## config.mk

```make
export PLATFORM = asap7
export DESIGN_NAME = directory_out_queue
export DESIGN_NICKNAME = d
export VERILOG_FILES = /design/src/rtl/directory_out_queue.sv
export SDC_FILE = /design/constraint.sdc
export NUM_CORES = 1
export LEC_CHECK = 0
export BUFFER_PORTS_ARGS = -buffer_cell BUFx3_ASAP7_75t_R
export CORE_MARGIN = 1.5
export CORE_UTILIZATION = 54
export CORNER = BC
export CTS_CLUSTER_SIZE = 25
export DETAILED_ROUTE_END_ITERATION = 10
export GPL_TIMING_DRIVEN = 1
export PLACE_DENSITY = 0.78
export SYNTH_ARGS = -nofsm -noshare
export SYNTH_HDL_FRONTEND = slang
export SYNTH_SLANG_ARGS = --single-unit
```

## constraint.sdc

```tcl
# times in ps, capacitances in fF
create_clock -name i_clk -period 230 [get_ports i_clk]
set_input_delay 23 -clock i_clk [delete_from_list [all_inputs] [get_ports i_clk]]
set_output_delay 23 -clock i_clk [all_outputs]
set_load 2 [all_outputs]
```

## src/rtl/directory_out_queue.sv

```systemverilog
// Per-destination request FIFO sitting behind the directory request generator.
// Buffers operation/address/line-data triples and hands them to the consumer over valid/ready.
module directory_out_queue #(
   parameter int CL_SIZE   = 128,
   parameter int ADDR_W    = 32,
   parameter int DEPTH     = 4,
   parameter int AF_THRESH = 3
) (
   input  logic                       i_clk,
   input  logic                       i_rst,
   input  logic                       i_flush,
   input  logic                       i_alloc,
   input  logic [2:0]                 i_operation,
   input  logic [ADDR_W-1:0]          i_addr,
   input  logic [CL_SIZE-1:0]         i_data,
   output logic                       o_full,
   output logic                       o_almost_full,
   output logic [$clog2(DEPTH):0]     o_count,
   output logic                       o_out_valid,
   input  logic                       i_out_ready,
   output logic [2:0]                 o_out_operation,
   output logic [ADDR_W-1:0]          o_out_addr,
   output logic [CL_SIZE-1:0]         o_out_data,
   output logic                       o_overflow
);

   localparam int PW = $clog2(DEPTH);
   localparam int CW = PW + 1;
   localparam logic [2:0] OP_NOOP = 3'd0;

   logic [2:0]         r_memOp   [DEPTH];
   logic [ADDR_W-1:0]  r_memAddr [DEPTH];
   logic [CL_SIZE-1:0] r_memData [DEPTH];

   logic [PW-1:0] r_rdPtr;
   logic [PW-1:0] r_wrPtr;
   logic [CW-1:0] r_count;
   logic          r_overflow;

   logic          w_full;
   logic          w_valid;
   logic          w_isOp;
   logic          w_pop;
   logic          w_push;
   logic          w_drop;
   logic [CW-1:0] w_countNext;

   // Status flags come only from the count register so the directory never sees an input-to-output path.
   assign w_full  = (r_count == CW'(DEPTH));
   assign w_valid = (r_count != '0);
   assign w_isOp  = i_alloc && (i_operation != OP_NOOP);

   // Flush wins over everything in the same cycle, so both handshakes are masked by it.
   assign w_pop       = w_valid && i_out_ready && !i_flush;
   assign w_push      = w_isOp && (!w_full || w_pop) && !i_flush;
   assign w_drop      = w_isOp && w_full && !w_pop && !i_flush;
   assign w_countNext = r_count + CW'(w_push) - CW'(w_pop);

   always_ff @(posedge i_clk or posedge i_rst) begin
      if (i_rst) begin
         r_rdPtr    <= '0;
         r_wrPtr    <= '0;
         r_count    <= '0;
         r_overflow <= 1'b0;
      end else if (i_flush) begin
         r_rdPtr    <= '0;
         r_wrPtr    <= '0;
         r_count    <= '0;
         r_overflow <= 1'b0;
      end else begin
         if (w_push) begin
            r_wrPtr <= r_wrPtr + PW'(1);
         end
         if (w_pop) begin
            r_rdPtr <= r_rdPtr + PW'(1);
         end
         r_count <= w_countNext;
         if (w_drop) begin
            r_overflow <= 1'b1;
         end
      end
   end

   // Storage needs no reset; the head is masked while the queue is empty.
   always_ff @(posedge i_clk) begin
      if (w_push) begin
         r_memOp[r_wrPtr]   <= i_operation;
         r_memAddr[r_wrPtr] <= i_addr;
         r_memData[r_wrPtr] <= i_data;
      end
   end

   assign o_full          = w_full;
   assign o_almost_full   = (r_count >= CW'(AF_THRESH));
   assign o_count         = r_count;
   assign o_out_valid     = w_valid;
   assign o_overflow      = r_overflow;
   assign o_out_operation = w_valid ? r_memOp[r_rdPtr]   : '0;
   assign o_out_addr      = w_valid ? r_memAddr[r_rdPtr] : '0;
   assign o_out_data      = w_valid ? r_memData[r_rdPtr] : '0;

endmodule

```

Word level (Yosys, flattened, before mapping)
Memories as Yosys holds them, arrays and structs flattened. Index checks and enable logic that the tools add are counted.

Register bits: 8. RAM bits: 652. Input port bits: 168. Output and inout port bits: 170. Logic and storage cells: 42. Memories kept: 3.

Add/subtract/negate cells: 4. Order comparisons: 1. Eq/ne operators: 1. Mux-type cells: 12. Reduce and logical (&&, ||, !) cells: 17.

Memories: r_memData (depth 4, width 128, read ports 1, clocked after Yosys merged registers in 0, write ports 1, line 33) `logic [CL_SIZE-1:0] r_memData [DEPTH];`; r_memAddr (depth 4, width 32, read ports 1, clocked after Yosys merged registers in 0, write ports 1, line 32) `logic [ADDR_W-1:0] r_memAddr [DEPTH];`; r_memOp (depth 4, width 3, read ports 1, clocked after Yosys merged registers in 0, write ports 1, line 31) `logic [2:0] r_memOp [DEPTH];`.

Operators with widths (count): $mux W128 (1); $mux W32 (1); $logic_and A1 B1 Y1 (8); $mux W2 (4); $mux W3 (2); $reduce_bool A2 Y1 (3); $reduce_bool A3 Y1 (2); $add A2 B1 Y2 const B (2); $mux W1 (4); $add A3 B1 Y3 (1); $eq A3 B3 Y1 const B (1); $ge A3 B2 Y1 const B (1); $logic_not A1 Y1 (3); $sub A3 B1 Y3 (1); $logic_or A1 B1 Y1 (1).

Logic depth before layout (Yosys ltp)
Gate-level depths: netlist (run 1).

Depth in word-level cells: 9. Depth in mapped cells: 9. Gate-level depth less buffers: 8.

Worst setup path before layout (run 1)
No wires, ideal clock.

Kind: in2reg. Start point: in i_operation[2]. End point: reg r_count[2], in the netlist o_count[2]. Library setup time: 14.6 ps. Arrival time: 212.8 ps. Required time: 215.4 ps. Slack: 2.6 ps. Cell stages on the path: 9. Buffers on the path: 1. Cell sequence: OR3x1 NAND2x1 BUFx2 XNOR2x2 AND2x2 FAx1 XNOR2x2 XNOR2x2 AND2x2.

Cells in the longest elaborated chain, start to end: 7.

Ends and longest elaborated chain: start: declaration (line 13) `input logic [2:0] i_operation,`; $reduce_bool A3 Y1 (line 51) `assign w_isOp = i_alloc && (i_operation != OP_NOOP);`; $logic_and A1 B1 Y1 (line 51); $logic_and A1 B1 Y1 (2 in a row) (line 55) `assign w_push = w_isOp && (!w_full || w_pop) && !i_flush;`; $add A3 B1 Y3 (line 57) `assign w_countNext = r_count + CW'(w_push) - CW'(w_pop);`; $sub A3 B1 Y3 (line 57); $mux W3 (line 65) `end else if (i_flush) begin`; end signal: assignment (line 77) `r_count <= w_countNext;`; end: declaration (line 37) `logic [CW-1:0] r_count;`.

Every way passes these cells. A chain may end at the register's enable or synchronous reset.

Final worst setup path (run 1)
Start point: reg r_rdPtr[0]. End point: out o_out_data[105].

Cells in the longest elaborated chain, start to end: 2.

Ends and longest elaborated chain: start: declaration (line 35) `logic [PW-1:0] r_rdPtr;`; start signal: assignment (line 75) `r_rdPtr <= r_rdPtr + PW'(1);`; $mem_v2 Z4 W128; $mux W128 (line 100) `assign o_out_data = w_valid ? r_memData[r_rdPtr] : '0;`; end: declaration (line 23) `output logic [CL_SIZE-1:0] o_out_data,`.

Every way passes these cells.

==> metrics.log, run 1 <==
[metrics] average vias per placed instance: 8.062
[metrics] Worst slew margin: 0.4952
[metrics] count of input and output buffers: 337
[metrics] Die Area: 1062 sq um
[metrics] CP peak stage delay: 51 ps
[metrics] GRT Util Overall: 0.1340
[metrics] period utilisation layout: 1.351
[metrics] fraction of the yosys area taken by sequential cells: 0.4084
[metrics] TritonCTS clock tree: done
[metrics] worst r2r path cells: 8
[metrics] Wirelength per Cell: 2.560 microns
[metrics] weighted congestion at the end of routability-driven global placement: 0.5634
[metrics] cell class contributing the biggest share of worst-path delay: buffers and inverters
[metrics] final setup skew: 6.483 ps
[metrics] Post-Syn Instances: 3906
[metrics] Antenna Nets Post-Route: 0
[metrics] VDD IR max: 0.01165 V
[metrics] clock buffer count from CTS: 35
[metrics] starting density of the core: 0.5440
[metrics] HPWL after detailed placement: 7662 microns
[metrics] setup repair after global routing missed its margin: yes
[metrics] power after layout: 0.02450 W
[metrics] Pins Over Slew Limit: 0
[metrics] aggregate negative setup slack: -9887 ps
[metrics] worst min-delay path category: in -> async
[metrics] Vert. Die Dim: 32.59 microns
[metrics] utilization after layout: 0.6514
[metrics] result of the run: finished, violations left
[metrics] clk sink count: 660
[metrics] CORE AREA: 869.3 sq um
[metrics] maximum count of clock buffers along a single path: 3
[metrics] highest clock rate: 3219 MHz
[metrics] Leakage: 379.8 nW
[metrics] final setup violating endpoints: 274
[metrics] DRT Wirelength: 12540 microns
[metrics] crit path capture type: output pin
[metrics] number of global-route vias before repair: 34728
[metrics] violated checks: negative setup slack
[metrics] Required @ worst endpoint: 207 ps
[metrics] share of cells above drive strength 1: 0.4671
[metrics] synth-to-layout area growth: 19.74%
[metrics] number of buffer and inverter stages on the critical path: 3
[metrics] minimum clock period after layout: 310.7 ps
[metrics] category of the worst setup path launch point: flop
[metrics] transition time of the tightest slew-check pin: 161.5 ps
[metrics] Diodes inserted: 0
[metrics] Max FO, Critical Path: 51
[metrics] critical path cell sequence: BUFx24, BUFx10, NAND2x2, OA211x2, OA21x2, BUFx3
[metrics] #FFs+latches synth: 660
[metrics] Syn Std Cell Area: 472.9 sq um
[metrics] clock latency on the worst-skew pair: 71 ps
[metrics] io pins: 338
[metrics] critical path type: reg -> out
[metrics] r2r endpoint: r_memData[0][12]$_DFFE_PP_
[metrics] number of detailed-routing iterations run before antenna repair: 6
[metrics] first-pass GRT wire length: 18900 microns
[metrics] number of max-capacitance violations reported: 0
[metrics] arrival time at the worst endpoint: 288 ps
[metrics] master cell of the clock root buffer: BUFx8_ASAP7_75t_R
[metrics] Netlist cell types: 26
[metrics] slack of the worst reg-to-reg path: -24 ps
[metrics] crit path max-delay cell type: DFFASRHQNx1_ASAP7_75t_R
[metrics] post-synthesis area per instance: 0.1211 sq um
[metrics] number of nets in the layout: 4767
[metrics] pin count of the biggest net entering global routing: 85
[metrics] Initial DRC Count: 1010
[metrics] Congestion Overflow GR: 0
[metrics] Rows: 109
[metrics] CTS HTree Levels: 2
[metrics] final critical-path setup slack: -80.66 ps
[metrics] power per unit of standard cell area: 43270 nW/um^2
[metrics] source of the worst register-to-register timing path: o_count[0]$_DFF_PP0_
[metrics] Die X: 32.59 microns
[metrics] DR vias: 39479
[metrics] pre-CTS setup slack: 9.292 ps
[metrics] Clock transition at path regs: 15 ps
[metrics] Filler Cells Inserted: 4196
[metrics] Yosys warning total: 1
[metrics] final count of hold timing violations: 0
[metrics] most instantiated flip-flop cell in the synthesis netlist: DFFHQNx1_ASAP7_75t_R
[metrics] proportion of synthesized flip-flops having asynchronous set or reset: 0.01212
[metrics] post-detailed-route DRC marker count: 0
[cells in the mapped netlist (3+ instances only)]
cell type	n	area [sq um]
OR3x1_ASAP7_75t_R	6	0.5249
NOR2x1_ASAP7_75t_R	4	0.3499
OA21x2_ASAP7_75t_R	654	66.75
DFFASRHQNx1_ASAP7_75t_R	8	3.033
AND2x2_ASAP7_75t_R	5	0.4374
OA211x2_ASAP7_75t_R	327	38.14
DFFHQNx1_ASAP7_75t_R	652	190.1
OR4x1_ASAP7_75t_R	490	50.01
AND5x1_ASAP7_75t_R	5	0.5832
XNOR2x2_ASAP7_75t_R	4	0.6415
BUFx2_ASAP7_75t_R	391	28.50
AO21x1_ASAP7_75t_R	167	14.61
BUFx3_ASAP7_75t_R	3	0.2624
AND4x1_ASAP7_75t_R	165	16.84
BUFx4f_ASAP7_75t_R	18	2.100
BUFx6f_ASAP7_75t_R	8	1.166
NAND2x1_ASAP7_75t_R	329	28.78
INVx1_ASAP7_75t_R	661	28.91
[worst max-delay path by stage]
stage                           start                         end  slack (ps)  cells after the start
6_report       r_rdPtr[0]$_DFFE_PP0P_             o_out_data[105]         -81                      6
5_1_grt        r_rdPtr[0]$_DFFE_PP0P_             o_out_data[125]         -76                      6
4_1_cts        r_rdPtr[0]$_DFFE_PP0P_               o_out_addr[1]         -54                      7
3_5_place_dp           i_operation[2]        o_count[2]$_DFF_PP0_           9                      9
3_3_place_gp           i_operation[2]  r_memData[0][35]$_DFFE_PP_           8                      7
2_1_floorplan          i_operation[2]        o_count[2]$_DFF_PP0_           3                      9
[flip-flops by register name (all words and copies together) (netlist names)]
register / count
o_count: 3
o_overflow: 1
r_memAddr: 128
r_memData: 512
r_memOp: 12
r_rdPtr: 2
r_wrPtr: 2
[cell families after synthesis]
| kind of cell | share of synthesized area |
|---|---|
| other cells | 0.00009249 |
| compound gates | 0.2535 |
| buf+inv | 0.1290 |
| xor+xnor | 0.001356 |
| flops | 0.4084 |
| simple gates | 0.2072 |
| fa+ha+maj | 0.0004316 |
[tightest hold or removal path, stage by stage]
cell	delay, ps
BUFx2_ASAP7_75t_R	11
BUFx2_ASAP7_75t_R	13
BUFx3_ASAP7_75t_R	11
BUFx2_ASAP7_75t_R	12
INVx1_ASAP7_75t_R	5
BUFx2_ASAP7_75t_R	21
[power by group]
part	total, W	switching, W	internal (W)	leakage [nW]
clock network	0.00344	0.00157	0.00186	15.3
registers	0.00919	0.00109	0.00810	101
logic	0.0119	0.00541	0.00646	263
[cells in the final DEF, fill, tap and decap left out, drive strengths merged]
master / instances
TIEHI: 8
INV: 666
DFFHQN: 652
AO211: 1
OA21: 654
AND5: 5
AND3: 2
NAND2: 329
OR4: 490
OR5: 1
NOR2: 4
AOI211: 1
BUF: 1127
OA211: 327
OR3: 6
AND4: 165
NAND3: 1
XNOR2: 4
DFFASRHQN: 8
AO21: 167
FA: 1
AND2: 5
[repair_timing]
action / in CTS / in global routing
pin swaps: 0 / 32
hold buffers: 497 / 1
setup buffers: 9 / 8
resized for setup: 33 / 82
hold endpoints to repair: 668 / 1
cloned: 1 / 11
endpoints found under the setup margin: 164 / 372
[stage by stage]
stage	instances	cell area, sq um	hold slack (ps)
4_1_cts	4879	559.3	0.02452
5_1_grt	4897	566.3	0.6805
3_5_place_dp	4309	504.6	34.04
2_1_floorplan	3913	473.2	20.27
3_3_place_gp	4309	504.6	33.71
6_report	4897	566.3	4.585
[layer usage]
| layer | GRT usage | routed length [microns] | share of wire |
|---|---|---|---|
| M2 | 0.3279 | 4496 | 0.36 |
| M3 | 0.2733 | 6023 | 0.48 |
| M4 | 0.02843 | 1708 | 0.14 |
| M5 | 0.02057 | 307 | 0.024 |
| M6 | 0 | 0 | 0 |
| M7 | 0 | 0 | 0 |
[final cells by class]
cell class | count | area, sq um | area share
Clock inverter | 4 | 0.3353 | 0.0005922
Tap cell | 273 | 7.961 | 0.01406
Inverter | 662 | 29.00 | 0.05121
Timing Repair Buffer | 1068 | 98.88 | 0.1746
Tie cell | 8 | 0.3499 | 0.0006179
Multi-Input combinational cell | 2163 | 221.3 | 0.3908
Clock buffer | 59 | 15.31 | 0.02703
Sequential cell | 660 | 193.2 | 0.3411
(Power assumes the default switching activity.)
==> run 2, diff against run 1 <==
--- a/config.mk
+++ b/config.mk
@@ -7,12 +7,12 @@
 export LEC_CHECK = 0
 export BUFFER_PORTS_ARGS = -buffer_cell BUFx3_ASAP7_75t_R
 export CORE_MARGIN = 1.5
-export CORE_UTILIZATION = 54
+export CORE_UTILIZATION = 60
 export CORNER = BC
 export CTS_CLUSTER_SIZE = 25
 export DETAILED_ROUTE_END_ITERATION = 10
 export GPL_TIMING_DRIVEN = 1
-export PLACE_DENSITY = 0.78
+export PLACE_DENSITY = 0.82
 export SYNTH_ARGS = -nofsm -noshare
 export SYNTH_HDL_FRONTEND = slang
 export SYNTH_SLANG_ARGS = --single-unit
==> constraint.sdc (replaced) <==
# times in ps, capacitances in fF
create_clock -name i_clk -period 320 [get_ports i_clk]
set_input_delay 32 -clock i_clk [delete_from_list [all_inputs] [get_ports i_clk]]
set_output_delay 32 -clock i_clk [all_outputs]
set_load 2 [all_outputs]
==> run 2 against run 1 <==
Against the previous run:
- the run still ends with negative setup slack unresolved
- sequential share of layout area is 1.9 points higher
- non-clock buffer count is 260 lower
- final cell count is 5.6% lower
- die area is 9.1% lower
- register-to-register slack better by 44 ps
- critical path type unchanged
- largest power group unchanged
==> metrics.log, run 2 (synthesis results as in run 1) <==
[metrics] final non-filler cell total: 4621 (was 4897)
[metrics] master cell of the clock root buffer: BUFx8_ASAP7_75t_R (unchanged)
[metrics] utilization after layout: 0.6874 (was 0.6514)
[metrics] Diodes inserted: 0 (unchanged)
[metrics] post-detailed-route DRC marker count: 0 (unchanged)
[metrics] Die Area: 965.7 sq um (was 1062 sq um)
[metrics] final count of hold timing violations: 0 (unchanged)
[metrics] Die X: 31.08 microns (was 32.59 microns)
[metrics] number of placed instances, taps included: 4200 (was 4309)
[metrics] leading cell types in the layout, fill and taps excluded: INVx1_ASAP7_75t_R, OA21x2_ASAP7_75t_R, DFFHQNx1_ASAP7_75t_R (unchanged)
[metrics] registers with the highest flip-flop counts: r_memData: 512 flops, r_memAddr: 128 flops, r_memOp: 12 flops (unchanged)
[metrics] aggregate negative setup slack: -404.4 ps (was -9887 ps)
[metrics] origin of the worst setup path: r_rdPtr[0]$_DFFE_PP0P_ (unchanged)
[metrics] beginning of the worst hold path: i_data[82]
[metrics] starting density of the core: 0.6068 (was 0.5440)
[metrics] Required @ worst endpoint: 288 ps (was 207 ps)
[metrics] number of buffer and inverter stages on the critical path: 3 (unchanged)
[metrics] critical path cell sequence: BUFx3, BUFx24, NAND2x1, OA211x2, OA21x2, BUFx3 (was BUFx24, BUFx10, NAND2x2, OA211x2, OA21x2, BUFx3)
[metrics] setup repair after global routing missed its margin: yes (unchanged)
[metrics] arrival time at the worst endpoint: 325 ps (was 288 ps)
[metrics] weighted congestion at the end of routability-driven global placement: 0.5596 (was 0.5634)
[metrics] source of the worst register-to-register timing path: o_count[0]$_DFF_PP0_ (unchanged)
[metrics] Pins Over Slew Limit: 0 (unchanged)
[metrics] HPWL after detailed placement: 6874 microns (was 7662 microns)
[metrics] Initial DRC Count: 1118 (was 1010)
[metrics] critical path type: reg -> out (unchanged)
[metrics] Congestion Overflow GR: 0 (unchanged)
[metrics] count of cells along the worst hold path: 4
[metrics] Clock transition at path regs: 25 ps (was 15 ps)
[metrics] DR vias: 38727 (was 39479)
[metrics] final setup skew: 6.437 ps (was 6.483 ps)
[metrics] crit path capture type: output pin (unchanged)
[metrics] minimum clock period after layout: 357.2 ps
[metrics] share of cells above drive strength 1: 0.4293 (was 0.4671)
[metrics] Wirelength per Cell: 2.601 microns (was 2.560 microns)
[metrics] most numerous cell on the critical path: BUFx3_ASAP7_75t_R
[metrics] number of max-capacitance violations reported: 0 (unchanged)
[metrics] Leakage: 340.0 nW (was 379.8 nW)
[metrics] violated checks: negative setup slack (unchanged)
[metrics] category of the worst setup path launch point: flop (unchanged)
[metrics] clock buffer count from CTS: 36 (was 35)
[metrics] VDD IR max: 0.01676 V (was 0.01165 V)
[metrics] leading cell type in the layout, fill and taps excluded: INVx1_ASAP7_75t_R (unchanged)
[metrics] io pins: 338 (unchanged)
[metrics] GRT Util Overall: 0.1431 (was 0.1340)
[metrics] power per unit of standard cell area: 31690 nW/um^2 (was 43270 nW/um^2)
[metrics] TritonCTS clock tree: done (unchanged)
[metrics] worst r2r path cells: 6 (was 8)
[metrics] Vert. Die Dim: 31.08 microns (was 32.59 microns)
[metrics] number of nets in the layout: 4508 (was 4767)
[metrics] flip-flop count of the largest register, all copies and words added: 512 (unchanged)
[metrics] DRT Wirelength: 12020 microns (was 12540 microns)
[metrics] crit path max-delay cell type: DFFASRHQNx1_ASAP7_75t_R (unchanged)
[metrics] first-pass GRT wire length: 18320 microns (was 18900 microns)
[metrics] clk sink count: 660 (unchanged)
[metrics] transition time of the tightest slew-check pin: 187.3 ps (was 161.5 ps)
[metrics] Rows: 103 (was 109)
[metrics] Crit path depth: 6 (unchanged)
[metrics] Max FO, Critical Path: 84 (was 51)
[metrics] result of the run: finished, violations left (unchanged)
[metrics] clock latency on the worst-skew pair: 70 ps (was 71 ps)
[metrics] average vias per placed instance: 8.381 (was 8.062)
[metrics] final critical-path setup slack: -37.19 ps (was -80.66 ps)
[metrics] final setup violating endpoints: 21 (was 274)
[metrics] period utilisation layout: 1.116
[metrics] synth-to-layout area growth: 13.28% (was 19.74%)
[metrics] pre-CTS setup slack: 56.33 ps (was 9.292 ps)
[metrics] Worst slew margin: 0.4147 (was 0.4952)
[metrics] CORE AREA: 779.4 sq um (was 869.3 sq um)
[metrics] worst min-delay path category: in -> reg (was in -> async)
[metrics] highest clock rate: 2800 MHz
[metrics] cell class contributing the biggest share of worst-path delay: buffers and inverters (unchanged)
[metrics] register ranked first by flip-flop count: r_memData (unchanged)
[metrics] pin count of the biggest net entering global routing: 165 (was 85)
[metrics] count of input and output buffers: 337 (unchanged)
[metrics] hold_ws: 2.339 ps (was 4.585 ps)
[metrics] CP peak stage delay: 47 ps (was 51 ps)
[metrics] maximum count of clock buffers along a single path: 3 (unchanged)
[metrics] number of global-route vias before repair: 34155 (was 34728)
[metrics] Antenna Nets Post-Route: 0 (unchanged)
[metrics] number of detailed-routing iterations run before antenna repair: 4 (was 6)
[metrics] CTS HTree Levels: 2 (unchanged)
==> run 2: cell count changes in the layout (fill, tap and decap cells not counted), sizes merged <==
cell     change
CKINVDC      +1
INV          +3
BUF        -265
==> run 2: final cells by class <==
| cell class | instances | area (sq um) |
|---|---|---|
| clock buffer | 54 | 14.93 |
| clock inverter | 8 | 0.9914 |
| fill | 3756 | 243.7 |
| inverter | 662 | 29.01 |
| multi-input combinational | 2163 | 219.8 |
| sequential | 660 | 193.2 |
| tap | 258 | 7.523 |
| tie | 8 | 0.3499 |
| timing repair buffer | 808 | 70.01 |
==> run 2: path summary, 6_finish.rpt <==
path	end	slack (ps)
worst max-delay path	o_out_data[20]	-37
worst max register to register	r_memData[1][76]$_DFFE_PP_	21
min in group asynchronous	r_wrPtr[0]$_DFFE_PP0P_	15
max in group asynchronous	o_count[2]$_DFF_PP0_	287
worst min register to register	r_memData[3][110]$_DFFE_PP_	46
worst min-delay path	r_memData[1][82]$_DFFE_PP_	2
==> run 2: worst reg2reg max path, stage delays in order (launching register included) <==
cell	delay, ps
DFFASRHQNx1_ASAP7_75t_R	62
NAND2x1_ASAP7_75t_R	28
AOI211x1_ASAP7_75t_R	17
BUFx6f_ASAP7_75t_R	25
BUFx3_ASAP7_75t_R	70
OR4x1_ASAP7_75t_R	79
OA21x2_ASAP7_75t_R	14
==> run 2: per-stage QoR <==
| step | area (sq um) | power (W) |
|---|---|---|
| floorplan | 473.2 | 0.01279 |
| global placement | 493.0 | 0.01429 |
| detailed placement | 493.0 | 0.01434 |
| CTS | 534.8 | 0.01685 |
| global route | 535.7 | 0.01741 |
| finish | 535.7 | 0.01698 |
==> run 2: layer usage <==
metal | wire (microns) | global-route usage | up-vias
M7 | 6 | 0.0006328 | -
M6 | 0 | 0 | 2
M5 | 336 | 0.02506 | 2
M4 | 1759 | 0.03357 | 310
M3 | 5807 | 0.2940 | 3482
M2 | 4107 | 0.3422 | 20603
M1 | - | - | 14328
==> run 2: where the power goes <==
group	internal (W)	switching, W	total [W]
registers	0.00582	0.000764	0.00659
logic	0.00420	0.00371	0.00791
clock network	0.00133	0.00115	0.00248
total	0.0114	0.00562	0.0170
==> run 2: repair_timing <==
action / 4_1_cts / 5_1_grt
endpoints found under the setup margin: 0 / 119
hold buffers: 354 / 0
setup buffers: 0 / 4
gates resized for setup: 0 / 9
endpoints found under the hold margin: 666 / 0
==> run 3, diff against run 2 <==
--- a/config.mk
+++ b/config.mk
@@ -13,6 +13,7 @@
 export DETAILED_ROUTE_END_ITERATION = 10
 export GPL_TIMING_DRIVEN = 1
 export PLACE_DENSITY = 0.82
+export SKIP_CTS_REPAIR_TIMING = 1
 export SYNTH_ARGS = -nofsm -noshare
 export SYNTH_HDL_FRONTEND = slang
 export SYNTH_SLANG_ARGS = --single-unit
==> run 3 against run 2 <==
Against the previous run:
- the flow still finishes with violations (negative setup slack)
- register-to-register slack worse by 5 ps
- final cell count decreased by 0.43%
- utilization shrank 0.17 points
- first-iteration DRC count increased by 1.1%
- total power about the same
- clock power barely moved
- clock skew about the same
- largest cell class unchanged
- largest power group unchanged
==> metrics.log, run 3 (synthesis results as in run 1) <==
[metrics] Pins Over Slew Limit: 0 (unchanged)
[metrics] synth-to-layout area growth: 13.00% (was 13.28%)
[metrics] io pins: 338 (unchanged)
[metrics] share of cells above drive strength 1: 0.4283 (was 0.4293)
[metrics] arrival time at the worst endpoint: 377 ps (was 325 ps)
[metrics] average vias per placed instance: 8.361 (was 8.381)
[metrics] clock latency on the worst-skew pair: 70 ps (about the same)
[metrics] setup repair after global routing missed its margin: yes (unchanged)
[metrics] category of the worst setup path launch point: flop (unchanged)
[metrics] r2r endpoint: r_memAddr[1][17]$_DFFE_PP_ (was r_memData[1][76]$_DFFE_PP_)
[metrics] beginning of the worst hold path: i_data[82] (unchanged)
[metrics] Die X: 31.08 microns (unchanged)
[metrics] leading cell types in the layout, fill and taps excluded: INVx1_ASAP7_75t_R, OA21x2_ASAP7_75t_R, DFFHQNx1_ASAP7_75t_R (unchanged)
[metrics] count of cells along the worst hold path: 4 (unchanged)
[metrics] power per unit of standard cell area: 31780 nW/um^2 (was 31690 nW/um^2)
[metrics] slack of the worst reg-to-reg path: 15 ps (was 21 ps)
[metrics] utilization after layout: 0.6857 (was 0.6874)
[metrics] leading cell type in the layout, fill and taps excluded: INVx1_ASAP7_75t_R (unchanged)
[metrics] Worst slew margin: 0.06934 (was 0.4147)
[metrics] post-detailed-route DRC marker count: 0 (unchanged)
[metrics] register ranked first by flip-flop count: r_memData (unchanged)
[metrics] flip-flop count of the largest register, all copies and words added: 512 (unchanged)
[metrics] number of nets in the layout: 4488 (was 4508)
[metrics] Congestion Overflow GR: 0 (unchanged)
[metrics] Leakage: 338.8 nW (was 340.0 nW)
[metrics] clock buffer count from CTS: 36 (unchanged)
[metrics] minimum clock period after layout: 408.8 ps (was 357.2 ps)
[metrics] final setup violating endpoints: 155 (was 21)
[metrics] Vert. Die Dim: 31.08 microns (unchanged)
[metrics] final setup skew: 6.420 ps (was 6.437 ps)
[metrics] Initial DRC Count: 1130 (was 1118)
[metrics] period utilisation layout: 1.278 (was 1.116)
[metrics] Area after DPL: 493.0 sq um (unchanged)
[metrics] worst min-delay path category: in -> reg (unchanged)
[metrics] number of placed instances, taps included: 4200 (unchanged)
[metrics] source of the worst register-to-register timing path: o_count[0]$_DFF_PP0_ (unchanged)
[metrics] number of detailed-routing iterations run before antenna repair: 6 (was 4)
[metrics] CORE AREA: 779.4 sq um (unchanged)
[metrics] DR vias: 38467 (was 38727)
[metrics] Die Area: 965.7 sq um (unchanged)
[metrics] Antenna Nets Post-Route: 0 (unchanged)
[metrics] Wirelength per Cell: 2.581 microns (was 2.601 microns)
[metrics] number of global-route vias before repair: 32172 (was 34155)
[metrics] final count of hold timing violations: 0 (unchanged)
[metrics] registers with the highest flip-flop counts: r_memData: 512 flops, r_memAddr: 128 flops, r_memOp: 12 flops (unchanged)
[metrics] TritonCTS clock tree: done (unchanged)
[metrics] power after layout: 0.01698 W (about the same)
[metrics] highest clock rate: 2446 MHz (was 2800 MHz)
[metrics] GRT Util Overall: 0.1368 (was 0.1431)
[metrics] weighted congestion at the end of routability-driven global placement: 0.5596 (unchanged)
[metrics] post-route design area: 534.4 sq um (was 535.7 sq um)
[metrics] VDD IR max: 0.01585 V (was 0.01676 V)
[metrics] violated checks: negative setup slack (unchanged)
[metrics] pin count of the biggest net entering global routing: 165 (unchanged)
[metrics] Rows: 103 (unchanged)
[metrics] worst r2r path cells: 6 (unchanged)
[metrics] HPWL after detailed placement: 6874 microns (unchanged)
[metrics] Clock transition at path regs: 26 ps (was 25 ps)
[metrics] transition time of the tightest slew-check pin: 297.8 ps (was 187.3 ps)
[metrics] result of the run: finished, violations left (unchanged)
[metrics] maximum count of clock buffers along a single path: 3 (unchanged)
[metrics] aggregate negative setup slack: -7368 ps (was -404.4 ps)
[metrics] Max FO, Critical Path: 164 (was 84)
[metrics] CTS HTree Levels: 2 (unchanged)
[metrics] DRT Wirelength: 11880 microns (was 12020 microns)
[metrics] critical path type: reg -> out (unchanged)
[metrics] master cell of the clock root buffer: BUFx8_ASAP7_75t_R (unchanged)
[metrics] hold-critical path endpoint: r_memData[1][82]$_DFFE_PP_ (unchanged)
[metrics] starting density of the core: 0.6068 (unchanged)
[metrics] final non-filler cell total: 4601 (was 4621)
[metrics] final critical-path setup slack: -88.81 ps (was -37.19 ps)
[metrics] crit path capture type: output pin (unchanged)
[metrics] clk sink count: 660 (unchanged)
[metrics] Required @ worst endpoint: 288 ps (about the same)
[metrics] number of max-capacitance violations reported: 0 (unchanged)
[metrics] count of input and output buffers: 337 (unchanged)
[metrics] first-pass GRT wire length: 17440 microns (was 18320 microns)
[metrics] Diodes inserted: 0 (unchanged)
-- run 3: changes by cell type in the layout (fill, tap and decap cells not counted) --
cell / delta
NAND2x1_ASAP7_75t_R: -7
BUFx2_ASAP7_75t_R: -18
NAND2x2_ASAP7_75t_R: +7
BUFx6f_ASAP7_75t_R: -1
BUFx3_ASAP7_75t_R: -1
BUFx12f_ASAP7_75t_R: -1
BUFx16f_ASAP7_75t_R: -1
BUFx10_ASAP7_75t_R: +2
-- run 3: power breakdown --
| group | switching, W | total, W | internal [W] | leakage [nW] |
|---|---|---|---|---|
| clock network | 0.00115 | 0.00248 | 0.00133 | 15.5 |
| logic | 0.00370 | 0.00791 | 0.00421 | 222 |
| registers | 0.000770 | 0.00659 | 0.00582 | 101 |
-- run 3: worst max path at each step --
stage	startpoint	to	depth (start not counted)
after floorplan	i_operation[2]	o_count[2]$_DFF_PP0_	9
after global placement	o_count[0]$_DFF_PP0_	r_memData[3][63]$_DFFE_PP_	6
after detailed placement	o_count[0]$_DFF_PP0_	r_memData[2][68]$_DFFE_PP_	6
after CTS	r_rdPtr[1]$_DFFE_PP0P_	o_out_data[0]	5
after global routing	r_rdPtr[1]$_DFFE_PP0P_	o_out_data[43]	4
final	r_rdPtr[1]$_DFFE_PP0P_	o_out_data[43]	4
-- run 3: stage by stage --
stage               hold slack [ps]  setup WS (ps)
finish                        2.696         -88.81
global route                -0.1564         -104.6
CTS                          -31.14          3.443
detailed placement            45.43          56.33
global placement              45.32          58.35
floorplan                     29.27          83.59
-- run 3: layout make-up --
type	count	area, sq um
Multi-Input combinational cell	2163	220.2
Clock inverter	8	0.9914
Clock buffer	54	14.93
Fill cell	3768	245.0
Sequential cell	660	193.2
Tap cell	258	7.523
Inverter	662	29.01
Timing Repair Buffer	788	68.29
Tie cell	8	0.3499
-- run 3: critical path: stages (launching register included) --
cell	delay (ps)
DFFASRHQNx1_ASAP7_75t_R	57
BUFx24_ASAP7_75t_R	31
OA211x2_ASAP7_75t_R	89
OA21x2_ASAP7_75t_R	20
BUFx3_ASAP7_75t_R	15
-- run 3: routing by layer --
layer  global-route usage  vias to the layer above  routed length, microns
M1                      -                    14288                       -
M2                 0.3297                    20437                    4092
M5                0.02766                        2                     357
M3                 0.2754                     3429                    5703
M6                      0                        0                       1
M4                0.03325                      311                    1722
M7                      0                        -                       0
